This design was run with a modified .lib file in place of the original IHP SG13G2 PDK's. Gate delays, capacitances and power were changed (see the excerpt below), so these are not the results of the original IHP SG13G2. The PDK's .lef, .gds and wire RC files are unchanged.

<file path="config.mk">
export PLATFORM = ihp-sg13g2
export DESIGN_NAME = nco_qw
export DESIGN_NICKNAME = d
export VERILOG_FILES = /design/src/rtl/nco_qw_pkg.sv /design/src/rtl/nco_qw_rom.sv /design/src/rtl/nco_qw.sv
export SDC_FILE = /design/constraint.sdc
export NUM_CORES = 1
export LEC_CHECK = 0
export ABC_AREA = 1
export BUFFER_PORTS_ARGS = -buffer_cell sg13g2_buf_1
export CORE_UTILIZATION = 39
export CTS_BUF_LIST = sg13g2_buf_8
export CTS_CLUSTER_DIAMETER = 100
export DETAILED_ROUTE_END_ITERATION = 8
export GPL_TIMING_DRIVEN = 0
export LIB_FILES = /design/modified/sg13g2_stdcell_typ_1p20V_25C.lib
export PLACE_DENSITY = 0.57
export SETUP_SLACK_MARGIN = 0.02
export SLEW_MARGIN = 15
export SYNTH_ARGS = -nofsm -noshare
export SYNTH_HDL_FRONTEND = slang
export SYNTH_SLANG_ARGS = --single-unit
</file>
<file path="constraint.sdc">
create_clock -name clk -period 1.1 [get_ports clk]
set_clock_uncertainty 0.1 [all_clocks]
set_input_delay 0.165 -clock clk [delete_from_list [all_inputs] [get_ports clk]]
set_output_delay 0.165 -clock clk [all_outputs]
set_load 0.05 [all_outputs]
</file>
<file path="src/rtl/nco_qw_pkg.sv">
// Shared constants and the quarter-wave table generator for the nco_qw NCO.
// The LFSR constants are only used when NCO_DITHER_EN is defined.
package nco_pkg;

    localparam logic [1:0] Q0 = 2'd0;
    localparam logic [1:0] Q1 = 2'd1;
    localparam logic [1:0] Q2 = 2'd2;
    localparam logic [1:0] Q3 = 2'd3;

    localparam logic [15:0] LFSR_SEED = 16'hACE1;
    // Right-shifting Fibonacci form: taps 16,14,13,11 map onto bits 0,2,3,5.
    localparam logic [15:0] LFSR_TAPS = 16'h002D;

    // round(amp * sin(pi/2 * k / m)) via a Taylor series, for table initialisation
    function automatic int lut_val(input int k, input int amp, input int m);
        real x;
        real term;
        real s;
        x    = 3.14159265358979 / 2.0 * real'(k) / real'(m);
        s    = x;
        term = x;
        for (int n = 1; n < 12; n++) begin
            term = -term * x * x / real'((2 * n) * (2 * n + 1));
            s    = s + term;
        end
        return $rtoi(real'(amp) * s + 0.5);
    endfunction

endpackage

</file>
<file path="src/rtl/nco_qw_rom.sv">
// Quarter-wave sine ROM, M+1 unsigned magnitude entries, with two registered
// read ports so sine and cosine magnitudes are fetched in the same cycle.
module nco_qw_rom
    import nco_pkg::*;
#(
    parameter int LUT_AW = 8,
    parameter int OUT_W  = 12
) (
    input  logic              clk,
    input  logic              reset,
    input  logic [LUT_AW-2:0] sin_addr,
    input  logic [LUT_AW-2:0] cos_addr,
    output logic [OUT_W-2:0]  sin_data,
    output logic [OUT_W-2:0]  cos_data
);

    localparam int M = 2 ** (LUT_AW - 2);
    localparam int A = 2 ** (OUT_W - 1) - 1;

    logic [OUT_W-2:0] rom [0:M];
    logic [OUT_W-2:0] sin_data_d, sin_data_q;
    logic [OUT_W-2:0] cos_data_d, cos_data_q;

    for (genvar k = 0; k <= M; k++) begin : g_rom
        localparam int V = lut_val(k, A, M);
        assign rom[k] = V[OUT_W-2:0];
    end

    always_comb begin
        sin_data_d = rom[sin_addr];
        cos_data_d = rom[cos_addr];
    end

    always_ff @(posedge clk or negedge reset) begin
        if (!reset) begin
            sin_data_q <= '0;
            cos_data_q <= '0;
        end else begin
            sin_data_q <= sin_data_d;
            cos_data_q <= cos_data_d;
        end
    end

    assign sin_data = sin_data_q;
    assign cos_data = cos_data_q;

endmodule

</file>
<file path="src/rtl/nco_qw.sv">
// Pipelined quadrature NCO: phase accumulator, quadrant-folded quarter-wave ROM,
// registered signed outputs. Define NCO_DITHER_EN to add LFSR phase dither.
module nco_qw
    import nco_pkg::*;
#(
    parameter int ACC_W  = 24,
    parameter int LUT_AW = 8,
    parameter int OUT_W  = 12
) (
    input  logic             clk,
    input  logic             reset,
    input  logic             en,
    input  logic [ACC_W-1:0] phase_inc,
    input  logic [ACC_W-1:0] phase_off,
    input  logic             load,
    input  logic [ACC_W-1:0] load_val,
    output logic [OUT_W-1:0] sine_out,
    output logic [OUT_W-1:0] cosine_out,
    output logic             out_valid
);

    localparam int M = 2 ** (LUT_AW - 2);
    localparam logic [LUT_AW-2:0] M_ADDR = M[LUT_AW-2:0];

    logic [ACC_W-1:0]  acc_d, acc_q;
    logic [LUT_AW-1:0] p_d, p_q;
    logic              v1_d, v1_q;
    logic [1:0]        q2_d, q2_q;
    logic              v2_d, v2_q;
    logic [OUT_W-1:0]  sine_d, sine_q;
    logic [OUT_W-1:0]  cosine_d, cosine_q;
    logic              valid_d, valid_q;

    logic [LUT_AW-3:0] idx;
    logic [LUT_AW-2:0] mir;
    logic [LUT_AW-2:0] sin_addr, cos_addr;
    logic [OUT_W-2:0]  sin_data, cos_data;
    logic [OUT_W-1:0]  sin_mag, cos_mag;
    logic              sin_neg, cos_neg;
    logic [ACC_W-1:0]  dither;

`ifdef NCO_DITHER_EN
    localparam int DW = (ACC_W - LUT_AW < 16) ? (ACC_W - LUT_AW) : 16;

    logic [15:0] lfsr_d, lfsr_q;

    always_comb begin
        lfsr_d = lfsr_q;
        if (en) begin
            lfsr_d = {^(lfsr_q & LFSR_TAPS), lfsr_q[15:1]};
        end
        dither = {{(ACC_W - DW){1'b0}}, lfsr_q[DW-1:0]};
    end

    always_ff @(posedge clk or negedge reset) begin
        if (!reset) begin
            lfsr_q <= LFSR_SEED;
        end else begin
            lfsr_q <= lfsr_d;
        end
    end
`else
    assign dither = '0;
`endif

    always_comb begin
        acc_d = acc_q;
        if (load) begin
            acc_d = load_val;
        end else if (en) begin
            acc_d = acc_q + phase_inc;
        end

        p_d  = LUT_AW'((acc_q + phase_off + dither) >> (ACC_W - LUT_AW));
        v1_d = en;

        // Odd quadrants read the table backwards, so the two ports swap roles.
        idx = p_q[LUT_AW-3:0];
        mir = M_ADDR - {1'b0, idx};
        q2_d = p_q[LUT_AW-1:LUT_AW-2];
        v2_d = v1_q;
        if (q2_d[0]) begin
            sin_addr = mir;
            cos_addr = {1'b0, idx};
        end else begin
            sin_addr = {1'b0, idx};
            cos_addr = mir;
        end

        case (q2_q)
            Q0:      begin sin_neg = 1'b0; cos_neg = 1'b0; end
            Q1:      begin sin_neg = 1'b0; cos_neg = 1'b1; end
            Q2:      begin sin_neg = 1'b1; cos_neg = 1'b1; end
            Q3:      begin sin_neg = 1'b1; cos_neg = 1'b0; end
            default: begin sin_neg = 1'b0; cos_neg = 1'b0; end
        endcase
        sin_mag  = {1'b0, sin_data};
        cos_mag  = {1'b0, cos_data};
        sine_d   = sin_neg ? ('0 - sin_mag) : sin_mag;
        cosine_d = cos_neg ? ('0 - cos_mag) : cos_mag;
        valid_d  = v2_q;
    end

    nco_qw_rom #(
        .LUT_AW(LUT_AW),
        .OUT_W (OUT_W)
    ) u_rom (
        .clk     (clk),
        .reset   (reset),
        .sin_addr(sin_addr),
        .cos_addr(cos_addr),
        .sin_data(sin_data),
        .cos_data(cos_data)
    );

    always_ff @(posedge clk or negedge reset) begin
        if (!reset) begin
            acc_q    <= '0;
            p_q      <= '0;
            v1_q     <= 1'b0;
            q2_q     <= '0;
            v2_q     <= 1'b0;
            sine_q   <= '0;
            cosine_q <= '0;
            valid_q  <= 1'b0;
        end else begin
            acc_q    <= acc_d;
            p_q      <= p_d;
            v1_q     <= v1_d;
            q2_q     <= q2_d;
            v2_q     <= v2_d;
            sine_q   <= sine_d;
            cosine_q <= cosine_d;
            valid_q  <= valid_d;
        end
    end

    assign sine_out   = sine_q;
    assign cosine_out = cosine_q;
    assign out_valid  = valid_q;

endmodule

</file>
<file path="ihp-sg13g2_excerpts/config.mk">
# Excerpt of ihp-sg13g2/config.mk
# The design's config.mk overrides what is set with ?=.
export DONT_USE_CELLS += \
sg13g2_lgcp_1 \
sg13g2_sighold \
sg13g2_slgcp_1 \
sg13g2_dfrbp_2
export CORE_MARGIN ?= 17.5
export PLACE_DENSITY ?= 0.65
export MIN_ROUTING_LAYER    ?= Metal2
export MAX_ROUTING_LAYER    ?= Metal5
</file>
<file path="ihp-sg13g2_excerpts/tech.lef">
# Excerpt of ihp-sg13g2/lef/sg13g2_tech.lef
LAYER Metal2
  TYPE ROUTING ;
  DIRECTION VERTICAL ;
  PITCH 0.48 ;
  WIDTH 0.20 ;
END Metal2
LAYER Metal3
  TYPE ROUTING ;
  DIRECTION HORIZONTAL ;
  PITCH 0.42 ;
  WIDTH 0.20 ;
END Metal3
LAYER Metal4
  TYPE ROUTING ;
  DIRECTION VERTICAL ;
  PITCH 0.48 ;
  WIDTH 0.20 ;
END Metal4
LAYER Metal5
  TYPE ROUTING ;
  DIRECTION HORIZONTAL ;
  PITCH 0.42 ;
  WIDTH 0.20 ;
END Metal5
# Excerpt of ihp-sg13g2/lef/sg13g2_stdcell.lef
SITE CoreSite
  CLASS CORE ;
  SIZE 0.48 BY 3.78 ;
END CoreSite
</file>
<file path="ihp-sg13g2_excerpts/setRC.tcl">
# Excerpt of ihp-sg13g2/setRC.tcl
# kohm/um and pF/um, for estimates until the routed wires are extracted.
set_layer_rc -layer Metal2 -resistance 2.53519E-03 -capacitance 1.69121E-04
set_layer_rc -layer Metal3 -resistance 1.54329E-03 -capacitance 1.82832E-04
set_layer_rc -layer Metal4 -resistance 6.31424E-04 -capacitance 1.66454E-04
set_layer_rc -layer Metal5 -resistance 6.84051E-04 -capacitance 8.57431E-05
set_wire_rc -signal -resistance 2.07259E-03 -capacitance 1.73072E-04
set_wire_rc -clock -resistance 2.48603E-03 -capacitance 1.44812E-04
</file>
<file path="ihp-sg13g2_excerpts/modified/cells.lib">
/* modified .lib (not the original values) */
/* An excerpt, not the whole library; the values are the modified ones that the flow read. Cells:
   for some kinds of gate, the type with the most total area after synthesis (run 1). Some cells of
   the worst setup path after layout (run 1) are included. Some of that path's arcs have their delay
   table, with only the index points near the path's slews and loads. Of an arc's conditions, only
   those that set its delay on the path are kept. The other tables are samples, cut to their first
   index points. Everything else is left out. */
/* /design/modified/sg13g2_stdcell_typ_1p20V_25C.lib (modified) */
library (sg13g2_stdcell_typ_1p20V_25C) {
  delay_model : table_lookup;
  capacitive_load_unit (1,pf);
  leakage_power_unit : "1pW";
  time_unit : "1ns";
  voltage_unit : "1V";
  nom_voltage : 1.2;
  power_lut_template (POWER_7x7ds1) {
    variable_1 : input_transition_time;
    variable_2 : total_output_net_capacitance;
  }
  lu_table_template (TIMING_DELAY_7x7ds1) {
    variable_1 : input_net_transition;
    variable_2 : total_output_net_capacitance;
  }
  power_lut_template (passive_POWER_7x1ds1) {
    variable_1 : input_transition_time;
  }
  cell (sg13g2_a21oi_1) {
    area : 9.072;
    cell_leakage_power : 128.214;
    pin (Y) {
      direction : "output";
      function : "!((A1*A2)+B1)";
    }
    pin (A1) {
      direction : "input";
      capacitance : 0.0039181;
    }
    pin (A2) {
      direction : "input";
      capacitance : 0.00396434;
    }
    pin (B1) {
      direction : "input";
      capacitance : 0.00374178;
    }
  }
  cell (sg13g2_a221oi_1) {
    area : 14.5152;
    pin (Y) {
      direction : "output";
      function : "!((A1*A2)+(B1*B2)+C1)";
      timing () {
        related_pin : "B1";
        timing_sense : negative_unate;
        timing_type : combinational;
        when : "(A1 * !A2 * B2 * !C1)";
        cell_rise (TIMING_DELAY_7x7ds1) {
          index_1 ("0.0186, 0.0966");
          index_2 ("0.001, 0.0234");
          values ( \
            "0.0620331, 0.192551", \
            "0.0793683, 0.211868" \
          );
        }
      }
    }
    pin (A1) {
      direction : "input";
      capacitance : 0.00385652;
    }
    pin (A2) {
      direction : "input";
      capacitance : 0.00390321;
    }
    pin (B1) {
      direction : "input";
      capacitance : 0.00380189;
    }
    pin (B2) {
      direction : "input";
      capacitance : 0.00392677;
    }
    pin (C1) {
      direction : "input";
      capacitance : 0.00371267;
    }
  }
  cell (sg13g2_and3_1) {
    area : 12.7008;
    cell_leakage_power : 156.928;
    pin (X) {
      direction : "output";
      function : "(A*B*C)";
      timing () {
        related_pin : "A";
        timing_sense : positive_unate;
        timing_type : combinational;
        cell_rise (TIMING_DELAY_7x7ds1) {
          index_1 ("0.0186, 0.0966, 0.174");
          index_2 ("0.001, 0.0234");
          values ( \
            "0.0683243, 0.125786", \
            "0.092492, 0.150342", \
            "0.110085, 0.169102" \
          );
        }
      }
    }
    pin (A) {
      direction : "input";
      capacitance : 0.00311894;
    }
    pin (B) {
      direction : "input";
      capacitance : 0.00309272;
    }
    pin (C) {
      direction : "input";
      capacitance : 0.00310265;
    }
  }
  cell (sg13g2_buf_2) {
    area : 9.072;
    pin (X) {
      direction : "output";
      function : "A";
      timing () {
        related_pin : "A";
        timing_sense : positive_unate;
        timing_type : combinational;
        cell_fall (TIMING_DELAY_7x7ds1) {
          index_1 ("0.0186, 0.0966");
          index_2 ("0.001, 0.0468");
          values ( \
            "0.0354077, 0.0710894", \
            "0.0564506, 0.0928864" \
          );
        }
      }
    }
    pin (A) {
      direction : "input";
      capacitance : 0.00327407;
    }
  }
  cell (sg13g2_buf_8) {
    area : 23.5872;
    cell_leakage_power : 637.275;
    pin (X) {
      direction : "output";
      function : "A";
    }
    pin (A) {
      direction : "input";
      capacitance : 0.0107072;
    }
  }
  cell (sg13g2_dfrbpq_1) {
    area : 48.9888;
    cell_leakage_power : 296.099;
    pin (Q) {
      direction : "output";
      function : "IQ";
    }
    pin (CLK) {
      direction : "input";
      capacitance : 0.00254811;
      internal_power () {
        rise_power (passive_POWER_7x1ds1) {
          index_1 ("0.0186, 0.0966, 0.174");
          values ( \
            "0.013698, 0.013219, 0.0132518" \
          );
        }
      }
    }
    pin (D) {
      direction : "input";
      capacitance : 0.00130605;
    }
    pin (RESET_B) {
      direction : "input";
      capacitance : 0.00467973;
    }
    ff (IQ,IQN) {
      clear : "RESET_B'";
      clocked_on : "CLK";
      next_state : "D";
    }
  }
  cell (sg13g2_dfrbpq_2) {
    area : 50.8032;
    pin (Q) {
      direction : "output";
      function : "IQ";
      timing () {
        related_pin : "CLK";
        timing_sense : non_unate;
        timing_type : rising_edge;
        cell_fall (TIMING_DELAY_7x7ds1) {
          index_1 ("0.0186, 0.0966, 0.174");
          index_2 ("0.001, 0.0468");
          values ( \
            "0.121761, 0.167293", \
            "0.149192, 0.194672", \
            "0.167672, 0.213148" \
          );
        }
      }
    }
    pin (CLK) {
      direction : "input";
      capacitance : 0.00255674;
    }
    pin (D) {
      direction : "input";
      capacitance : 0.00130942;
    }
    pin (RESET_B) {
      direction : "input";
      capacitance : 0.00472026;
    }
    ff (IQ,IQN) {
      clear : "RESET_B'";
      clocked_on : "CLK";
      next_state : "D";
    }
  }
  cell (sg13g2_inv_1) {
    area : 5.4432;
    cell_leakage_power : 36.5419;
    pin (Y) {
      direction : "output";
      function : "!(A)";
      timing () {
        related_pin : "A";
        timing_sense : negative_unate;
        timing_type : combinational;
        cell_fall (TIMING_DELAY_7x7ds1) {
          index_1 ("0.0186, 0.0966");
          index_2 ("0.001, 0.0234, 0.039");
          values ( \
            "0.015907, 0.0577186, 0.0852864", \
            "0.0317474, 0.09428, 0.124386" \
          );
        }
      }
      internal_power () {
        related_pin : "A";
        rise_power (POWER_7x7ds1) {
          index_1 ("0.0186, 0.0966, 0.174");
          index_2 ("0.001, 0.0234");
          values ( \
            "0.00242939, 0.00312405", \
            "0.00242867, 0.00273736", \
            "0.00272224, 0.00264824" \
          );
        }
      }
    }
    pin (A) {
      direction : "input";
      capacitance : 0.0031542;
    }
  }
  cell (sg13g2_nand2_1) {
    area : 7.2576;
    cell_leakage_power : 91.8075;
    pin (Y) {
      direction : "output";
      function : "!(A*B)";
      timing () {
        related_pin : "A";
        timing_sense : negative_unate;
        timing_type : combinational;
        cell_rise (TIMING_DELAY_7x7ds1) {
          index_1 ("0.0186, 0.0966, 0.174");
          index_2 ("0.001, 0.0234, 0.039");
          values ( \
            "0.0222636, 0.0851231, 0.127494", \
            "0.0428315, 0.126923, 0.170805", \
            "0.0530957, 0.160042, 0.209165" \
          );
        }
      }
    }
    pin (A) {
      direction : "input";
      capacitance : 0.00346312;
    }
    pin (B) {
      direction : "input";
      capacitance : 0.00357374;
    }
  }
  cell (sg13g2_nor2_1) {
    area : 7.2576;
    cell_leakage_power : 55.5587;
    pin (Y) {
      direction : "output";
      function : "!(A+B)";
      timing () {
        related_pin : "A";
        timing_sense : negative_unate;
        timing_type : combinational;
        cell_rise (TIMING_DELAY_7x7ds1) {
          index_1 ("0.0186, 0.0966, 0.174");
          index_2 ("0.001, 0.0234");
          values ( \
            "0.0251687, 0.10375", \
            "0.0393664, 0.122424", \
            "0.0470808, 0.138718" \
          );
        }
      }
      internal_power () {
        related_pin : "B";
        rise_power (POWER_7x7ds1) {
          index_1 ("0.0186, 0.0966");
          index_2 ("0.001, 0.0234, 0.039");
          values ( \
            "0.00279114, 0.00331319, 0.00331633", \
            "0.0026869, 0.0029967, 0.00304108" \
          );
        }
      }
    }
    pin (A) {
      direction : "input";
      capacitance : 0.00285824;
    }
    pin (B) {
      direction : "input";
      capacitance : 0.00274392;
    }
  }
  cell (sg13g2_o21ai_1) {
    area : 9.072;
    cell_leakage_power : 91.1808;
    pin (Y) {
      direction : "output";
      function : "!((A1+A2)*B1)";
      timing () {
        related_pin : "A1";
        timing_sense : negative_unate;
        timing_type : combinational;
        cell_rise (TIMING_DELAY_7x7ds1) {
          index_1 ("0.0186, 0.0966, 0.174");
          index_2 ("0.001, 0.0234, 0.039");
          values ( \
            "0.0655047, 0.219154, 0.324364", \
            "0.0934413, 0.250911, 0.356399", \
            "0.111606, 0.27809, 0.383963" \
          );
        }
      }
    }
    pin (A1) {
      direction : "input";
      capacitance : 0.00330412;
    }
    pin (A2) {
      direction : "input";
      capacitance : 0.00327379;
    }
    pin (B1) {
      direction : "input";
      capacitance : 0.00314544;
    }
  }
  cell (sg13g2_or2_1) {
    area : 9.072;
    cell_leakage_power : 88.4691;
    pin (X) {
      direction : "output";
      function : "(A+B)";
      timing () {
        related_pin : "A";
        timing_sense : positive_unate;
        timing_type : combinational;
        cell_rise (TIMING_DELAY_7x7ds1) {
          index_1 ("0.0186, 0.0966, 0.174");
          index_2 ("0.001, 0.0234");
          values ( \
            "0.0349474, 0.0758514", \
            "0.0579888, 0.0992174", \
            "0.0728481, 0.114616" \
          );
        }
      }
    }
    pin (A) {
      direction : "input";
      capacitance : 0.00311063;
    }
    pin (B) {
      direction : "input";
      capacitance : 0.00289437;
    }
  }
  cell (sg13g2_xnor2_1) {
    area : 14.5152;
    cell_leakage_power : 126.599;
    pin (Y) {
      direction : "output";
      function : "!(A^B)";
      timing () {
        related_pin : "A";
        timing_sense : positive_unate;
        timing_type : combinational;
        when : "B";
        cell_fall (TIMING_DELAY_7x7ds1) {
          index_1 ("0.0186, 0.0966, 0.174");
          index_2 ("0.001, 0.0234");
          values ( \
            "0.04058, 0.0957315", \
            "0.0608384, 0.116106", \
            "0.0741992, 0.129739" \
          );
        }
      }
    }
    pin (A) {
      direction : "input";
      capacitance : 0.00556557;
    }
    pin (B) {
      direction : "input";
      capacitance : 0.00503743;
    }
  }
}
</file>
(results with the modified .lib)
---- The excerpt's cells in the synthesized netlist (run 1) ----
cells by type
  library cell                   count  total area (µm²)
  dfrbpq_1                       83     4066.1
  nor2_1                         182    1320.9
  inv_1                          162    881.8
  xnor2_1                        54     783.8
  a21oi_1                        78     707.6
  a221oi_1                       32     464.5
  nand2_1                        25     181.4
  buf_8                          7      165.1
  o21ai_1                        6      54.4
  buf_2                          3      27.2
  and3_1                         1      12.7
  or2_1                          1      9.1
  types not in the excerpt (18)  252    2721.8
  total                          886    11396.4

---- Slew, load and delay along the final worst setup path (run 1) ----
Loads are pin plus wire capacitance. Wire resistance can move a delay away from a plain table lookup.
launch
  kind .................................... reg-to-reg
  clock arrival at the launching flip-flop .. 0.1362 ns
arc by arc
  library cell      pins    edge in and out  input wire delay (ns)  input slew (ns)  fanout  load (pF)  arc delay (ns)  output arrival (ns)
  dfrbpq_2          CLK->Q  rise->fall       0.0000                 0.0167           4       0.0221     0.1419          0.2780
  xnor2_1           A->Y    fall->fall       0.0004                 0.0340           2       0.0126     0.0731          0.3515
  buf_1             A->X    fall->fall       0.0001                 0.0518           1       0.0058     0.0455          0.3971
  buf_1             A->X    fall->fall       0.0000                 0.0163           1       0.0042     0.0346          0.4317
  buf_1             A->X    fall->fall       0.0000                 0.0132           1       0.0044     0.0340          0.4658
  buf_1             A->X    fall->fall       0.0001                 0.0134           1       0.0035     0.0328          0.4987
  buf_1             A->X    fall->fall       0.0000                 0.0121           1       0.0034     0.0323          0.5310
  buf_1             A->X    fall->fall       0.0000                 0.0118           1       0.0056     0.0354          0.5665
  buf_1             A->X    fall->fall       0.0001                 0.0154           1       0.0035     0.0334          0.5999
  buf_1             A->X    fall->fall       0.0000                 0.0121           1       0.0040     0.0333          0.6332
  buf_1             A->X    fall->fall       0.0000                 0.0129           1       0.0046     0.0344          0.6676
  buf_1             A->X    fall->fall       0.0000                 0.0139           1       0.0066     0.0374          0.7050
  [... 3 more ...]  --      --               --                     --               --      --         --              --
  buf_1             A->X    fall->fall       0.0000                 0.0132           1       0.0085     0.0400          0.8602
  buf_1             A->X    fall->fall       0.0001                 0.0204           1       0.0055     0.0374          0.8977
  buf_1             A->X    fall->fall       0.0001                 0.0153           1       0.0040     0.0341          0.9319
  buf_1             A->X    fall->fall       0.0000                 0.0130           1       0.0104     0.0425          0.9745
  buf_1             A->X    fall->fall       0.0002                 0.0236           1       0.0055     0.0382          1.0128
  buf_1             A->X    fall->fall       0.0001                 0.0154           1       0.0065     0.0376          1.0505
  buf_1             A->X    fall->fall       0.0001                 0.0170           1       0.0053     0.0363          1.0869
  buf_2             A->X    fall->fall       0.0001                 0.0150           1       0.0078     0.0397          1.1266
  buf_2             A->X    fall->fall       0.0001                 0.0143           1       0.0085     0.0401          1.1668
  xor2_1            B->X    fall->fall       0.0001                 0.0149           1       0.0047     0.0510          1.2180
  a221oi_1          B1->Y   fall->rise       0.0000                 0.0267           1       0.0037     0.0797          1.2977
  inv_1             A->Y    rise->fall       0.0000                 0.0748           1       0.0015     0.0286          1.3263
end of the path
  arrival ................................. 1.3263 ns
  data required time ...................... 1.0539 ns
  setup slack ............................. -0.2724 ns

(results with the modified .lib)
==> results of run 1 <==
==> state kept, by name (all words and copies together) (netlist names) <==
name / flops
acc_q: 24
cosine_out: 12
sine_out: 12
u_rom.cos_data: 11
u_rom.sin_data: 11
p_q: 8
q2_q: 2
out_valid: 1
v1_q: 1
v2_q: 1
==> timing repair <==
item                       4_1_cts  5_1_grt
cloned                           0        0
hold buffers                     1        0
setup buffers                  103       57
hold endpoints to repair         1        0
gates resized for setup        157       60
setup endpoints to repair       37       46
pin swaps                       40       50
==> stage by stage <==
stage	TNS [ns]	utilization	power, uW
detailed placement	-6.11	0.438	18600
global route	-5.39	0.528	28000
global placement	-41.64	0.428	18300
CTS	-1.57	0.509	25000
finish	-2.76	0.528	26700
floorplan	-0.198	-	16000
==> logic make-up after synthesis <==
group	Yosys count	synth area share
buffers and inverters	202	0.119
AO/OA/AOI/OAI	163	0.154
flip-flops	83	0.357
XOR/XNOR	72	0.0917
AND/OR/NAND/NOR	366	0.279
==> path summary, 6_finish.rpt <==
path,end,start,cells after the start
max in group asynchronous,cosine_out[7],reset,4
hold / removal,q2_q[1],p_q[7],0
hold reg to reg,q2_q[1],p_q[7],0
min in group asynchronous,u_rom.sin_data[6],reset,2
setup / recovery,acc_q[1],acc_q[1],26
setup reg to reg,acc_q[1],acc_q[1],26
==> area by class of cell <==
type                       instances  area (um2)
clock inverter                    13        70.8
clock buffer                      17         401
inverter                         172        1030
buffer                            28         445
sequential                        83        4080
timing repair buffer             288        2490
fill                            1686       13400
multi-input combinational        601        6450
==> routing by layer <==
layer / wire length, um / part of all wire / up-vias
Metal1: - / - / 3525
Metal2: 14200 / 0.50 / 2992
Metal3: 11300 / 0.40 / 448
Metal4: 2850 / 0.10 / 23
Metal5: 162 / 0.0057 / -
==> Yosys cell counts (all sizes together) <==
| cell | count | area, um2 |
|---|---|---|
| nor2 | 194 | 1450 |
| inv | 172 | 965 |
| dfrbpq | 83 | 4070 |
| a21oi | 82 | 766 |
| nor3 | 65 | 670 |
| nor2b | 64 | 700 |
| xnor2 | 54 | 784 |
| a22oi | 43 | 466 |
| a221oi | 32 | 464 |
| buf | 30 | 388 |
| nand2 | 27 | 203 |
| xor2 | 18 | 261 |
| nand2b | 7 | 63.5 |
| o21ai | 6 | 54.4 |
| nand3 | 3 | 27.2 |
| nor4 | 2 | 21.8 |
| and2 | 1 | 9.07 |
| and3 | 1 | 12.7 |
| nand3b | 1 | 12.7 |
| or2 | 1 | 9.07 |
==> power by group through the flow <==
stage | Sequential [uW] | Clock [uW] | Combinational (uW)
after floorplan | 8340 | 0 | 7640
after global placement | 7690 | 0 | 10600
after detailed placement | 7680 | 0 | 10900
after CTS | 7670 | 2740 | 14600
after global routing | 7760 | 2860 | 17400
final | 7680 | 2670 | 16300
==> results, run 1 <==
- Row generation in the floorplan step produced 44 rows.
- The cell count after placement is between 1000 and 1500.
- In the global route stage, Metal3 resource usage came out at 0.129.
- The number of max-fanout violations in the final report is 1.
- The kind of cell adding the most delay to the critical path is buffers and inverters.
- The top achievable clock speed is approximately 730 MHz.
- The analysis attributes to net switching a power of between 9000 and 10000 uW.
- The effective utilization at floorplan is 0.402.
- The region available for standard cell placement spans 28300 um2.
- After clock tree synthesis, the clock-pin slew on the worst setup and hold paths is 0.02 ns.
- The via count of the first global-routing pass is about 6800.
- By instance count, the cell type seen most on the critical path is sg13g2_buf_1.
- The total routing resource utilization after global routing is 0.0869.
- The clock latency on the worst-skew pair is 0.14 ns.
- The root buffer cell chosen for the clock tree is sg13g2_buf_8.
- The remaining global-route overflow is 0.
- The number of levels in the clock H-tree is 4.
- The post-synthesis cell count is between 800 and 900.
- The number of tap cells added at floorplan is 0.
- Prior to clock tree synthesis, the placed netlist has a worst setup slack of -0.265 ns.
- The run finished, with violations left.
- Of the cells placed in the final design, the portion with a size suffix greater than 1 is 0.239.
- After layout, the minimum clock period comes to roughly 1.4 ns.
- The post-layout worst setup margin is -0.272 ns.
- The number of optimization iterations in the first detailed-route pass is 5.
- TritonCTS built the clock tree.
- Of all nets on the critical path, the largest fanout is 4.
- The leakage power total is ~0.57 uW.
- The largest stage delay on the critical path is about 0.14 ns.
- At the end of the flow, the number of nets in the layout was 1267.
- The fraction of power consumed by the clock network is 0.100.
- For this run, the register share of the synthesized area comes to 0.357.
- Final hold analysis gives a worst-case slack of 0.0348 ns.
- In this run the remaining antenna-violating nets after routing total 0.
- In the layout the commonest cells are 244 x sg13g2_buf_1, 151 x sg13g2_inv_1, 134 x sg13g2_nor2_1.
- The worst-case clock buffer depth is 2.
- The first global-routing pass estimated ~43 mm of wire.
- The net count after synthesis is 962.
- The cell-internal power is 17200 uW.
- The detail-routed net length per standard cell is around 24 um.
- The finished layout cell area is about 15000 um2.
- Across the VDD grid, the largest voltage drop is between 0.03 and 0.04 V.
- The number of hold-slack violations in the final timing report was 0.
- Excluding fillers, the count of instances in the completed layout stands at 1202.
- The kind of capture point of the worst setup path is a flop.
- The total via count in the routed design is around 7000.
- The largest individual stage delay along the critical path comes from the cell sg13g2_dfrbpq_2.
- Compared with the post-synthesis result, the final layout area differs by 31.3%.
- After detailed routing, the number of remaining DRC violations is 0.
- Leaving out fill and tap cells, the most frequent cell in the layout is sg13g2_buf_1.
- For this run, global-route usage on Metal2 was measured as 0.222.
- The via-per-instance ratio is around 5.8.
- Measured along the y axis, the die boundary spans around 210 um.
- Dividing the final minimum period by the clock period gives 1.25.
- The share of total power dissipated in combinational logic is 0.612.
- Across the run, the number of max-cap violations was 0.
- Setup repair after global routing could not meet its margin everywhere.
- The number of primary I/O pins is just over 100.
- After detailed placement, the total cell area comes to 12400 um2.
- The first routing iteration left around 410 violations.
- The floorplan step defined a die boundary enclosing between 40000 and 50000 um2.
- The routed design has between 20 and 30 mm of wire.
- The setup violation total in the final timing report is 29.
- In this run, distinct cell masters in the synthesized netlist total 30.
- Headroom to the max-slew limit came out at 0.922.
- The weighted congestion reported at the end of routability-driven placement is approximately 0.53.
- The average cell area after synthesis is ~13 um2.
- The portion of total power attributed to sequential cells is 0.288.
- The count of warnings emitted by yosys is 1.
- The Metal4 track utilization from global routing is 0.00734.
- The die width is ~210 um.
- The area of the mapped netlist is approximately 11000 um2.
- The number of antenna diodes in the final layout is 0.
- The number of buffers and inverters on the critical path is 23.
- The number of pins exceeding their max-slew limit in the final report came to 0.
- The number of antenna violations at the first check in global routing was 0.
- The worst setup path is of the flop to flop kind.
- The transition time at the pin with the least slew margin is 0.195 ns.
- The busiest metal layer after global routing is Metal2.
- The worst path required time is about 1.1 ns.
- The number of clock buffers added by TritonCTS is 17.
- The total power divided by cell area is 1780 nW/um2.
- The worst setup path is launched from a flop.
- In this run the worst hold path is classified as flop to flop.
- During placement, the flow inserted port buffers numbering roughly 100.
- Entering global routing, the biggest net connects 17 pins.
- Setup slack on the worst reg-to-reg path comes out at -0.27 ns.
- The synthesized design contains 83 register bits.
- The arrival time at the worst endpoint is around 1.3 ns.
- CTS saw a little over 80 sinks.
- The net switching fraction of the power is 0.355.
- The final reports fail on fanout limit, setup timing.
- The post-detailed-placement half-perimeter wirelength is approximately 20 mm.
(Power assumes the default switching activity.)
==> inputs of run 2 (changes only) <==
--- a/config.mk
+++ b/config.mk
@@ -5,7 +5,6 @@
 export SDC_FILE = /design/constraint.sdc
 export NUM_CORES = 1
 export LEC_CHECK = 0
-export ABC_AREA = 1
 export BUFFER_PORTS_ARGS = -buffer_cell sg13g2_buf_1
 export CORE_UTILIZATION = 39
 export CTS_BUF_LIST = sg13g2_buf_8
@@ -13,7 +12,7 @@
 export DETAILED_ROUTE_END_ITERATION = 8
 export GPL_TIMING_DRIVEN = 0
 export LIB_FILES = /design/modified/sg13g2_stdcell_typ_1p20V_25C.lib
-export PLACE_DENSITY = 0.57
+export PLACE_DENSITY = 0.56
 export SETUP_SLACK_MARGIN = 0.02
 export SLEW_MARGIN = 15
 export SYNTH_ARGS = -nofsm -noshare
(results with the modified .lib)
==> run 2 against run 1 <==
Compared with the run above:
- fmax decreased by 13%
- non-clock buffer count increased by 146
- die area up 24%
- via count rose by 64%
- clock power barely moved
- the run still ends with fanout limit, setup timing unresolved
- combinational power rose by 85%
- critical path type unchanged
- register-to-register slack got worse by 0.21 ns
- area after synthesis up 29%
- global-route usage is 4.5 points higher
- sequential share of layout area shrank 8.1 points
==> results, run 2 <==
- Run status: complete, but fails checks (unchanged).
- Failing checks: fanout limit, setup timing (unchanged).
- The share of the synthesized area in the top cell type came to 0.277 (was 0.357).
- The post-layout minimum cycle time is 1.58 ns (was 1.37 ns).
- The number of hold-slack violations in the final timing report is 0 (unchanged).
- The signal on the critical path passes through buf_4, buf_8, nor3_2, o21ai_1, a221oi_1, nand2b_2, o21ai_1, buf_2, nand3_1, buf_2, a221oi_1, nor3_2, o21ai_1, buf_2, xor2_1, mux2_1, nand2b_1.
- The kind of cell adding the most delay to the critical path is compound AO/OA/AOI/OAI gates (was buffers and inverters).
- The die area was 52400 um2 (was 42400 um2).
- The number of fill cells was 1961 (was 1686).
- The predominant post-synthesis flop cell is sg13g2_dfrbpq_1 (unchanged).
- The total via count in the routed design is 11475 (was 6988).
- The post-layout worst setup margin was -0.482 ns (was -0.272 ns).
- The setup violation total in the final timing report is 43 (was 29).
- The share of post-route cells with drive strength above 1 is 0.240 (was 0.239).
- Dominant cells by area after synthesis: sg13g2_dfrbpq_1 28%, sg13g2_o21ai_1 10%, sg13g2_a21oi_1 7.4% (was sg13g2_dfrbpq_1 36%, sg13g2_nor2_1 12%, sg13g2_inv_1 7.7%).
- The cell with the most instances after synthesis was sg13g2_o21ai_1 (was sg13g2_nor2_1).
- The post-place instance area is 16300 um2 (was 12400 um2).
- The total routing resource utilization after global routing is 0.132 (was 0.0869).
- The clock transition at the registers of the reported paths was 0.02 ns (about the same).
- The Metal3 wirelength from detailed routing came to 21.8 mm (was 11.3 mm).
- The flip-flop count of the largest register after layout is 24 (unchanged).
- The number of buffers created by CTS is 17 (unchanged).
- The sink count of the clock tree is 83 (unchanged).
- The amount of wire on Metal4 after detailed routing came to 10.5 mm (was 2.85 mm).
- The remaining global-route overflow is 0 (unchanged).
- The worst-case clock buffer depth came to 2 (unchanged).
- The kind of capture point of the worst setup path was a flop (unchanged).
- The floorplan row count was 50 (was 44).
- The cell-internal power is 24900 uW (was 17200 uW).
- The total power divided by cell area came to 1920 nW/um2 (was 1780 nW/um2).
- The area of the multi-input gates is 10100 um2 (was 6450 um2).
- The largest stage delay on the critical path is 0.14 ns (about the same).
- The clock latency on the worst-skew pair is 0.13 ns (was 0.14 ns).
- The transition time at the pin with the least slew margin is 0.292 ns (was 0.195 ns).
- The post-synthesis to final-layout area growth came to 45.1% (was 31.3%).
- The number of port buffers is 95 (was 99).
- The arrival time at the worst endpoint is 1.53 ns (was 1.33 ns).
- The number of antenna violations at the first check in global routing came to 0 (unchanged).
- The register with the most flip-flops is acc_q (unchanged).
- The number of violations reported at the end of detailed-routing iteration 0 is 1491 (was 408).
- The weighted congestion reported at the end of routability-driven placement is 0.640 (was 0.526).
- The total routed wirelength was 56.5 mm (was 28.5 mm).
- The count of warnings emitted by yosys is 1 (unchanged).
- The sequential share of the synthesized area is 0.277 (was 0.357).
- The portion of total power attributed to sequential cells came to 0.197 (was 0.288).
- The startpoint-to-endpoint class of the critical path is flop to flop (unchanged).
- The top achievable clock speed is 632 MHz (was 729 MHz).
- The area of the mapped netlist is 14700 um2 (was 11400 um2).
- The net count after synthesis was 1260 (was 962).
- The flip-flop and latch count after synthesis is 83 (unchanged).
- The buffer type at the clock tree root was sg13g2_buf_8 (unchanged).
- The average cell area after synthesis is 12.4 um2 (was 12.9 um2).
- The largest fanout on the critical path is 3 (was 4).
- Most numerous cell types in the synthesized netlist: 163 x sg13g2_o21ai_1, 145 x sg13g2_nand2_1, 124 x sg13g2_nor2_1 (was 182 x sg13g2_nor2_1, 162 x sg13g2_inv_1, 83 x sg13g2_dfrbpq_1).
- The headroom to the max-slew limit is 0.883 (was 0.922).
- The type of the most critical hold path is flop to flop (unchanged).
- The final net count came to 1639 (was 1267).
- The effective utilization at floorplan is 0.401 (was 0.402).
- The worst path required time is 1.05 ns (about the same).
- The detail-routed net length per standard cell is 35.8 um (was 23.7 um).
- The commonest non-fill, non-tap cell in the layout is sg13g2_buf_1 (unchanged).
- The startpoint kind of the worst setup timing path was a flop (unchanged).
- The number of optimization iterations in the first detailed-route pass is 6 (was 5).
- The number of max-fanout violations in the final report is 1 (unchanged).
- The floorplan core area was 36600 um2 (was 28300 um2).
- The post-synthesis cell count is 1184 (was 886).
- The via count of the first global-routing pass came to 10605 (was 6752).
- The wire length of the first global-routing pass is 77.4 mm (was 42.8 mm).
- The finished layout cell area was 21300 um2 (was 15000 um2).
- The switching component of the power is 15900 uW (was 9470 uW).
- The net switching fraction of the power is 0.390 (was 0.355).
- The Metal2 wire length is 22.2 mm (was 14.2 mm).
- The post-detailed-placement half-perimeter wirelength is 39.5 mm (was 19.9 mm).
- The final cycle utilization of the critical path came to 1.44 (was 1.25).
- The number of pins exceeding their max-slew limit in the final report is 0 (unchanged).
- The worst supply voltage drop on vdd is 0.0437 V (was 0.0346 V).
- The number of tap cells added at floorplan is 0 (unchanged).
- Setup repair after global routing missed its margin: yes (unchanged).
- The number of maximum-capacitance violations was 0 (unchanged).
- The pin count of the biggest net entering global routing is 17 (unchanged).
- The TritonCTS clock tree is built (unchanged).
- The number of primary I/O pins is 101 (unchanged).
- The via-per-instance ratio is 7.28 (was 5.81).
- Commonest cells after routing, fill and taps aside: 252 x sg13g2_buf_1, 163 x sg13g2_o21ai_1, 108 x sg13g2_nand2_1 (was 244 x sg13g2_buf_1, 151 x sg13g2_inv_1, 134 x sg13g2_nor2_1).
- The number of levels in the clock H-tree is 4 (unchanged).
- The fraction of power consumed by the clock network is 0.065 (was 0.100).
- The proportion of power drawn by combinational gates is 0.738 (was 0.612).
- The number of DRC violations after detailed routing is 0 (unchanged).
- The number of different library cells in the post-synthesis netlist is 39 (was 30).
- The library cell with the largest summed area after synthesis is sg13g2_dfrbpq_1 (unchanged).
- The leakage power total is 0.753 uW (was 0.568 uW).
- The slowest cell on the critical path is sg13g2_nand2b_2 (was sg13g2_dfrbpq_2).
- The count of antenna-violating nets left after detailed routing is 0 (unchanged).
- The die width is 229 um (was 206 um).
- The area taken by flip-flops and latches is 4080 um2 (about the same).
- The height of the chip is 229 um (was 206 um).
- The buffers plus inverters on the worst setup path is 5 (was 23).
- The post-route core utilization is 0.582 (was 0.528).
- The count of inserted antenna diode cells is 0 (unchanged).
## run 2: changes by cell type in the layout (fill, tap and decap cells not counted), moves of 27 or more
cell,before,now
sg13g2_o21ai_1,6,163
sg13g2_inv_1,151,41
sg13g2_nand2_1,24,108
sg13g2_nor2_1,134,82
sg13g2_a21oi_1,55,99
sg13g2_buf_8,37,80
sg13g2_buf_16,4,43
sg13g2_nor2b_2,38,1
sg13g2_nand2_2,3,37
sg13g2_buf_2,34,66
sg13g2_nand3_1,3,30
## run 2: metrics by stage
stage	setup TNS, ns	std cells	setup slack, ns	hold slack, ns	power (uW)
2_1_floorplan	-3.31	1184	-0.389	0.0328	19500
3_3_place_gp	-51.33	1279	-0.704	0.0336	24200
3_5_place_dp	-20.31	1383	-0.742	0.0346	25200
4_1_cts	-8.05	1529	-0.485	0.0357	35000
5_1_grt	-11.54	1576	-0.604	0.0321	41800
6_report	-8.57	1576	-0.482	0.0368	40900
## run 2: logic make-up after synthesis
group | synth area share
buffers and inverters | 0.0779
multiplexers | 0.0185
AO/OA/AOI/OAI | 0.270
flip-flops | 0.277
AND/OR/NAND/NOR | 0.268
XOR/XNOR | 0.0890
## run 2: power groups by stage
stage	sequential, uW	combinational [uW]	clock (uW)
floorplan	8610	10900	0
global placement	8000	16200	0
detailed placement	8010	17200	0
CTS	8010	24300	2720
global route	8130	30900	2850
finish	8040	30200	2680
## run 2: final timing paths
kind	end	depth (start not counted)	from	slack, ns
max	acc_q[15]	17	acc_q[4]	-0.48
min	out_valid	0	v2_q	0.04
max reg2reg	acc_q[15]	17	acc_q[4]	-0.48
min reg2reg	out_valid	0	v2_q	0.04
max in group asynchronous	p_q[0]	4	reset	0.39
min in group asynchronous	v2_q	3	reset	0.25
## run 2: repair_timing
item | in CTS | in global routing
gates resized for setup | 381 | 160
pin swaps | 120 | 141
setup endpoints to repair | 47 | 53
hold endpoints to repair | 1 | 0
hold buffers | 1 | 0
setup buffers | 125 | 66
## run 2: area by class of cell
| class | instances | area share |
|---|---|---|
| buffer | 97 | 0.0872 |
| inverter | 36 | 0.0119 |
| clock buffer | 17 | 0.0188 |
| sequential | 83 | 0.192 |
| multi-input combinational | 963 | 0.472 |
| timing repair buffer | 365 | 0.214 |
| clock inverter | 15 | 0.00383 |
## run 2: layer usage
metal / part of all wire / track usage / vias to the layer above
Metal5: 0.034 / 0.00544 / -
Metal2: 0.39 / 0.291 / 4946
Metal1: - / - / 5010
Metal3: 0.39 / 0.195 / 1221
Metal4: 0.19 / 0.0485 / 298
==> inputs of run 3 (changes only) <==
--- a/config.mk
+++ b/config.mk
@@ -6,15 +6,16 @@
 export NUM_CORES = 1
 export LEC_CHECK = 0
 export BUFFER_PORTS_ARGS = -buffer_cell sg13g2_buf_1
-export CORE_UTILIZATION = 39
+export CORE_UTILIZATION = 55
 export CTS_BUF_LIST = sg13g2_buf_8
 export CTS_CLUSTER_DIAMETER = 100
 export DETAILED_ROUTE_END_ITERATION = 8
 export GPL_TIMING_DRIVEN = 0
 export LIB_FILES = /design/modified/sg13g2_stdcell_typ_1p20V_25C.lib
-export PLACE_DENSITY = 0.56
+export PLACE_DENSITY = 0.77
 export SETUP_SLACK_MARGIN = 0.02
 export SLEW_MARGIN = 15
 export SYNTH_ARGS = -nofsm -noshare
 export SYNTH_HDL_FRONTEND = slang
+export SYNTH_HIERARCHICAL = 1
 export SYNTH_SLANG_ARGS = --single-unit
(results with the modified .lib)
==> run 3 against run 2 <==
Compared with the run above:
- the run still ends with fanout limit, setup timing unresolved
- first-iteration DRC count shrank 35%
- critical path depth shrank 1
- worst setup slack gained 0.12 ns
- global-route usage shrank 1.2 points
- cell count shrank 18%
- non-clock buffer count shrank 75
- synthesized cell count shrank 21%
- fmax grew 8.0%
- final area shrank 20%
- flip-flop and latch count is the same
- via count shrank 25%
- hold slack is essentially flat
- critical endpoint is now acc_q[22]
- largest cell class unchanged
- highest routed layer unchanged
==> results, run 3 <==
- The critical path's most frequent cell is sg13g2_buf_2.
- The number of levels in the clock H-tree is 4 (unchanged).
- The net count after synthesis is 1013 (was 1260).
- The pin count of the biggest net entering global routing is 17 (unchanged).
- The average cell area after synthesis is 13.5 um2 (was 12.4 um2).
- The startpoint kind of the worst setup timing path is a flop (unchanged).
- Most numerous cell types in the synthesized netlist: 125 x sg13g2_o21ai_1, 84 x sg13g2_nor2_1, 83 x sg13g2_dfrbpq_1 (was 163 x sg13g2_o21ai_1, 145 x sg13g2_nand2_1, 124 x sg13g2_nor2_1).
- The floorplan row count was 39 (was 50).
- The transition time at the pin with the least slew margin is 0.276 ns (was 0.292 ns).
- The number of tap cells added at floorplan is 0 (unchanged).
- The number of port buffers is 98 (was 95).
- The post-synthesis cell count is 937 (was 1184).
- The non-filler instance count after layout was 1295 (was 1576).
- The startpoint-to-endpoint class of the critical path is flop to flop (unchanged).
- The clock transition at the registers of the reported paths was 0.02 ns (about the same).
- The floorplan core area is 22300 um2 (was 36600 um2).
- The number of hold-slack violations in the final timing report was 0 (unchanged).
- Critical Path, Cell by Cell: buf_8, a22oi_1, nand3_1, buf_2, nor4_2, nor3_2, a221oi_1, buf_2, nor4_2, o21ai_1, buf_2, nand3_1, buf_1, a21oi_2, or4_2, nand4_1 (was buf_4, buf_8, nor3_2, o21ai_1, a221oi_1, nand2b_2, o21ai_1, buf_2, nand3_1, buf_2, a221oi_1, nor3_2, o21ai_1, buf_2, xor2_1, mux2_1, nand2b_1).
- The slowest cell on the critical path was sg13g2_dfrbpq_2 (was sg13g2_nand2b_2).
- The number of optimization iterations in the first detailed-route pass is 5 (was 6).
- The sink count of the clock tree was 83 (unchanged).
- The final net count was 1360 (was 1639).
- The commonest non-fill, non-tap cell in the layout is sg13g2_buf_1 (unchanged).
- The total routed wirelength is 34.7 mm (was 56.5 mm).
- The worst-case clock buffer depth was 2 (unchanged).
- The die width is 187 um (was 229 um).
- The headroom to the max-slew limit is 0.890 (was 0.883).
- The remaining global-route overflow is 0 (unchanged).
- The final cycle utilization of the critical path is 1.33 (was 1.44).
- The number of DRC violations after detailed routing is 0 (unchanged).
- The kind of capture point of the worst setup path is a flop (unchanged).
- The predominant post-synthesis flop cell is sg13g2_dfrbpq_1 (unchanged).
- The largest stage delay on the critical path came to 0.13 ns (was 0.14 ns).
- The post-layout minimum cycle time is 1.46 ns (was 1.58 ns).
- The number of maximum-capacitance violations is 0 (unchanged).
- The library cell with the largest summed area after synthesis is sg13g2_dfrbpq_1 (unchanged).
- The number of pins exceeding their max-slew limit in the final report is 0 (unchanged).
- The minimum hold slack is 0.0366 ns (was 0.0368 ns).
- The number of violations reported at the end of detailed-routing iteration 0 came to 962 (was 1491).
- The post-synthesis to final-layout area growth came to 33.7% (was 45.1%).
- The post-layout worst setup margin is -0.365 ns (was -0.482 ns).
- The count of antenna-violating nets left after detailed routing was 0 (unchanged).
- The height of the chip was 187 um (was 229 um).
- The number of max-fanout violations in the final report came to 1 (unchanged).
- The via count of the first global-routing pass is 7612 (was 10605).
- The die area is 34900 um2 (was 52400 um2).
- The wire length of the first global-routing pass is 48.5 mm (was 77.4 mm).
- Dominant cells by area after synthesis: sg13g2_dfrbpq_1 32%, sg13g2_o21ai_1 8.9%, sg13g2_xnor2_1 7.2% (was sg13g2_dfrbpq_1 28%, sg13g2_o21ai_1 10%, sg13g2_a21oi_1 7.4%).
- The arrival time at the worst endpoint is 1.40 ns (was 1.53 ns).
- The via-per-instance ratio is 6.60 (was 7.28).
- The number of primary I/O pins came to 101 (unchanged).
- The weighted congestion reported at the end of routability-driven placement is 0.547 (was 0.640).
- The type of the most critical hold path is flop to flop (unchanged).
- The post-detailed-placement half-perimeter wirelength is 21.5 mm (was 39.5 mm).
- The detail-routed net length per standard cell is 26.8 um (was 35.8 um).
- Setup repair after global routing missed its margin: yes (unchanged).
- The clock latency on the worst-skew pair is 0.13 ns (about the same).
- The number of antenna violations at the first check in global routing came to 0 (unchanged).
- The total routing resource utilization after global routing is 0.119 (was 0.132).
- The flip-flop count of the largest register after layout is 24 (unchanged).
- The TritonCTS clock tree is built (unchanged).
- The register with the most flip-flops is acc_q (unchanged).
- The setup violation total in the final timing report came to 45 (was 43).
- The largest fanout on the critical path is 4 (was 3).
- Run status: complete, but fails checks (unchanged).
- The top achievable clock speed is 683 MHz (was 632 MHz).
- The worst path required time was 1.03 ns (was 1.05 ns).
- The area of the mapped netlist is 12700 um2 (was 14700 um2).
- The share of post-route cells with drive strength above 1 was 0.208 (was 0.240).
- The number of buffers created by CTS is 17 (unchanged).
- The cell count after placement was 1101 (was 1383).
- The setup slack after placement is -0.499 ns (was -0.742 ns).
- The buffer type at the clock tree root is sg13g2_buf_8 (unchanged).
- Commonest cells after routing, fill and taps aside: 245 x sg13g2_buf_1, 125 x sg13g2_o21ai_1, 81 x sg13g2_buf_2 (was 252 x sg13g2_buf_1, 163 x sg13g2_o21ai_1, 108 x sg13g2_nand2_1).
- The count of warnings emitted by yosys is 4 (was 1).
- The finished layout cell area is 17000 um2 (was 21300 um2).
- Failing checks: fanout limit, setup timing (unchanged).
- The count of inserted antenna diode cells is 0 (unchanged).
- The total via count in the routed design is 8550 (was 11475).
- The cell with the most instances after synthesis is sg13g2_o21ai_1 (unchanged).
- The share of the synthesized area in the top cell type is 0.321 (was 0.277).
- The effective utilization at floorplan was 0.569 (was 0.401).
- The sequential share of the synthesized area is 0.321 (was 0.277).
- The number of different library cells in the post-synthesis netlist is 39 (unchanged).
- The post-place instance area is 14000 um2 (was 16300 um2).
- The flip-flop and latch count after synthesis is 83 (unchanged).
[run 3: timing repair]
item | 4_1_cts | 5_1_grt
endpoints found under the setup margin | 48 | 52
hold buffers | 0 | 1
hold endpoints to repair | 0 | 1
gates resized for setup | 130 | 100
pin swaps | 91 | 90
setup buffers | 103 | 193
[run 3: kinds of logic (layout without fill, tap and decap cells)]
family	count (synthesis)	after routing	share of synthesized area
simple gates	386	386	0.269
compound gates	266	266	0.210
xor+xnor	96	96	0.110
buf+inv	96	454	0.0758
flops	83	83	0.321
mux	10	10	0.0143
[run 3: final cells by class]
class / instances / area, um2
sequential: 83 / 4090
timing repair buffer: 330 / 3290
clock buffer: 17 / 401
buffer: 57 / 831
clock inverter: 13 / 70.8
multi-input combinational: 758 / 8040
inverter: 37 / 245
fill: 912 / 5320
[run 3: final timing paths]
path / start / to / depth (start not counted) / slack, ns
min reg2reg: v1_q / v2_q / 0 / 0.04
min: v1_q / v2_q / 0 / 0.04
max: acc_q[5] / acc_q[22] / 16 / -0.36
max in group asynchronous: reset / u_rom/sin_data[5] / 5 / 0.38
min in group asynchronous: reset / p_q[5] / 2 / 0.19
max reg2reg: acc_q[5] / acc_q[22] / 16 / -0.36
[run 3: worst max-delay path, delay by kind of cell (launching register included)]
kind                   cells  cell delay, ns
and+or+nand+nor            7            0.52
buffers and inverters      5            0.30
AOI/OAI and AO/OA          4            0.32
DFF                        1            0.13
[run 3: routing by layer]
layer	wire, um	vias up	global-route usage
Metal1	-	4022	-
Metal2	16100	3765	0.307
Metal3	13700	717	0.172
Metal4	4710	46	0.0140
Metal5	186	-	0
[run 3: per-stage QoR]
| step | TNS, ns | utilization |
|---|---|---|
| 3_3_place_gp | -38.68 | 0.605 |
| 5_1_grt | -9.69 | 0.761 |
| 3_5_place_dp | -11.21 | 0.626 |
| 4_1_cts | -3.99 | 0.708 |
| 2_1_floorplan | -1.63 | - |
| 6_report | -7.50 | 0.761 |
Power of run 3 is not shown: default switching activity piles up to over one toggle a cycle in this logic, so the estimate is an artifact.
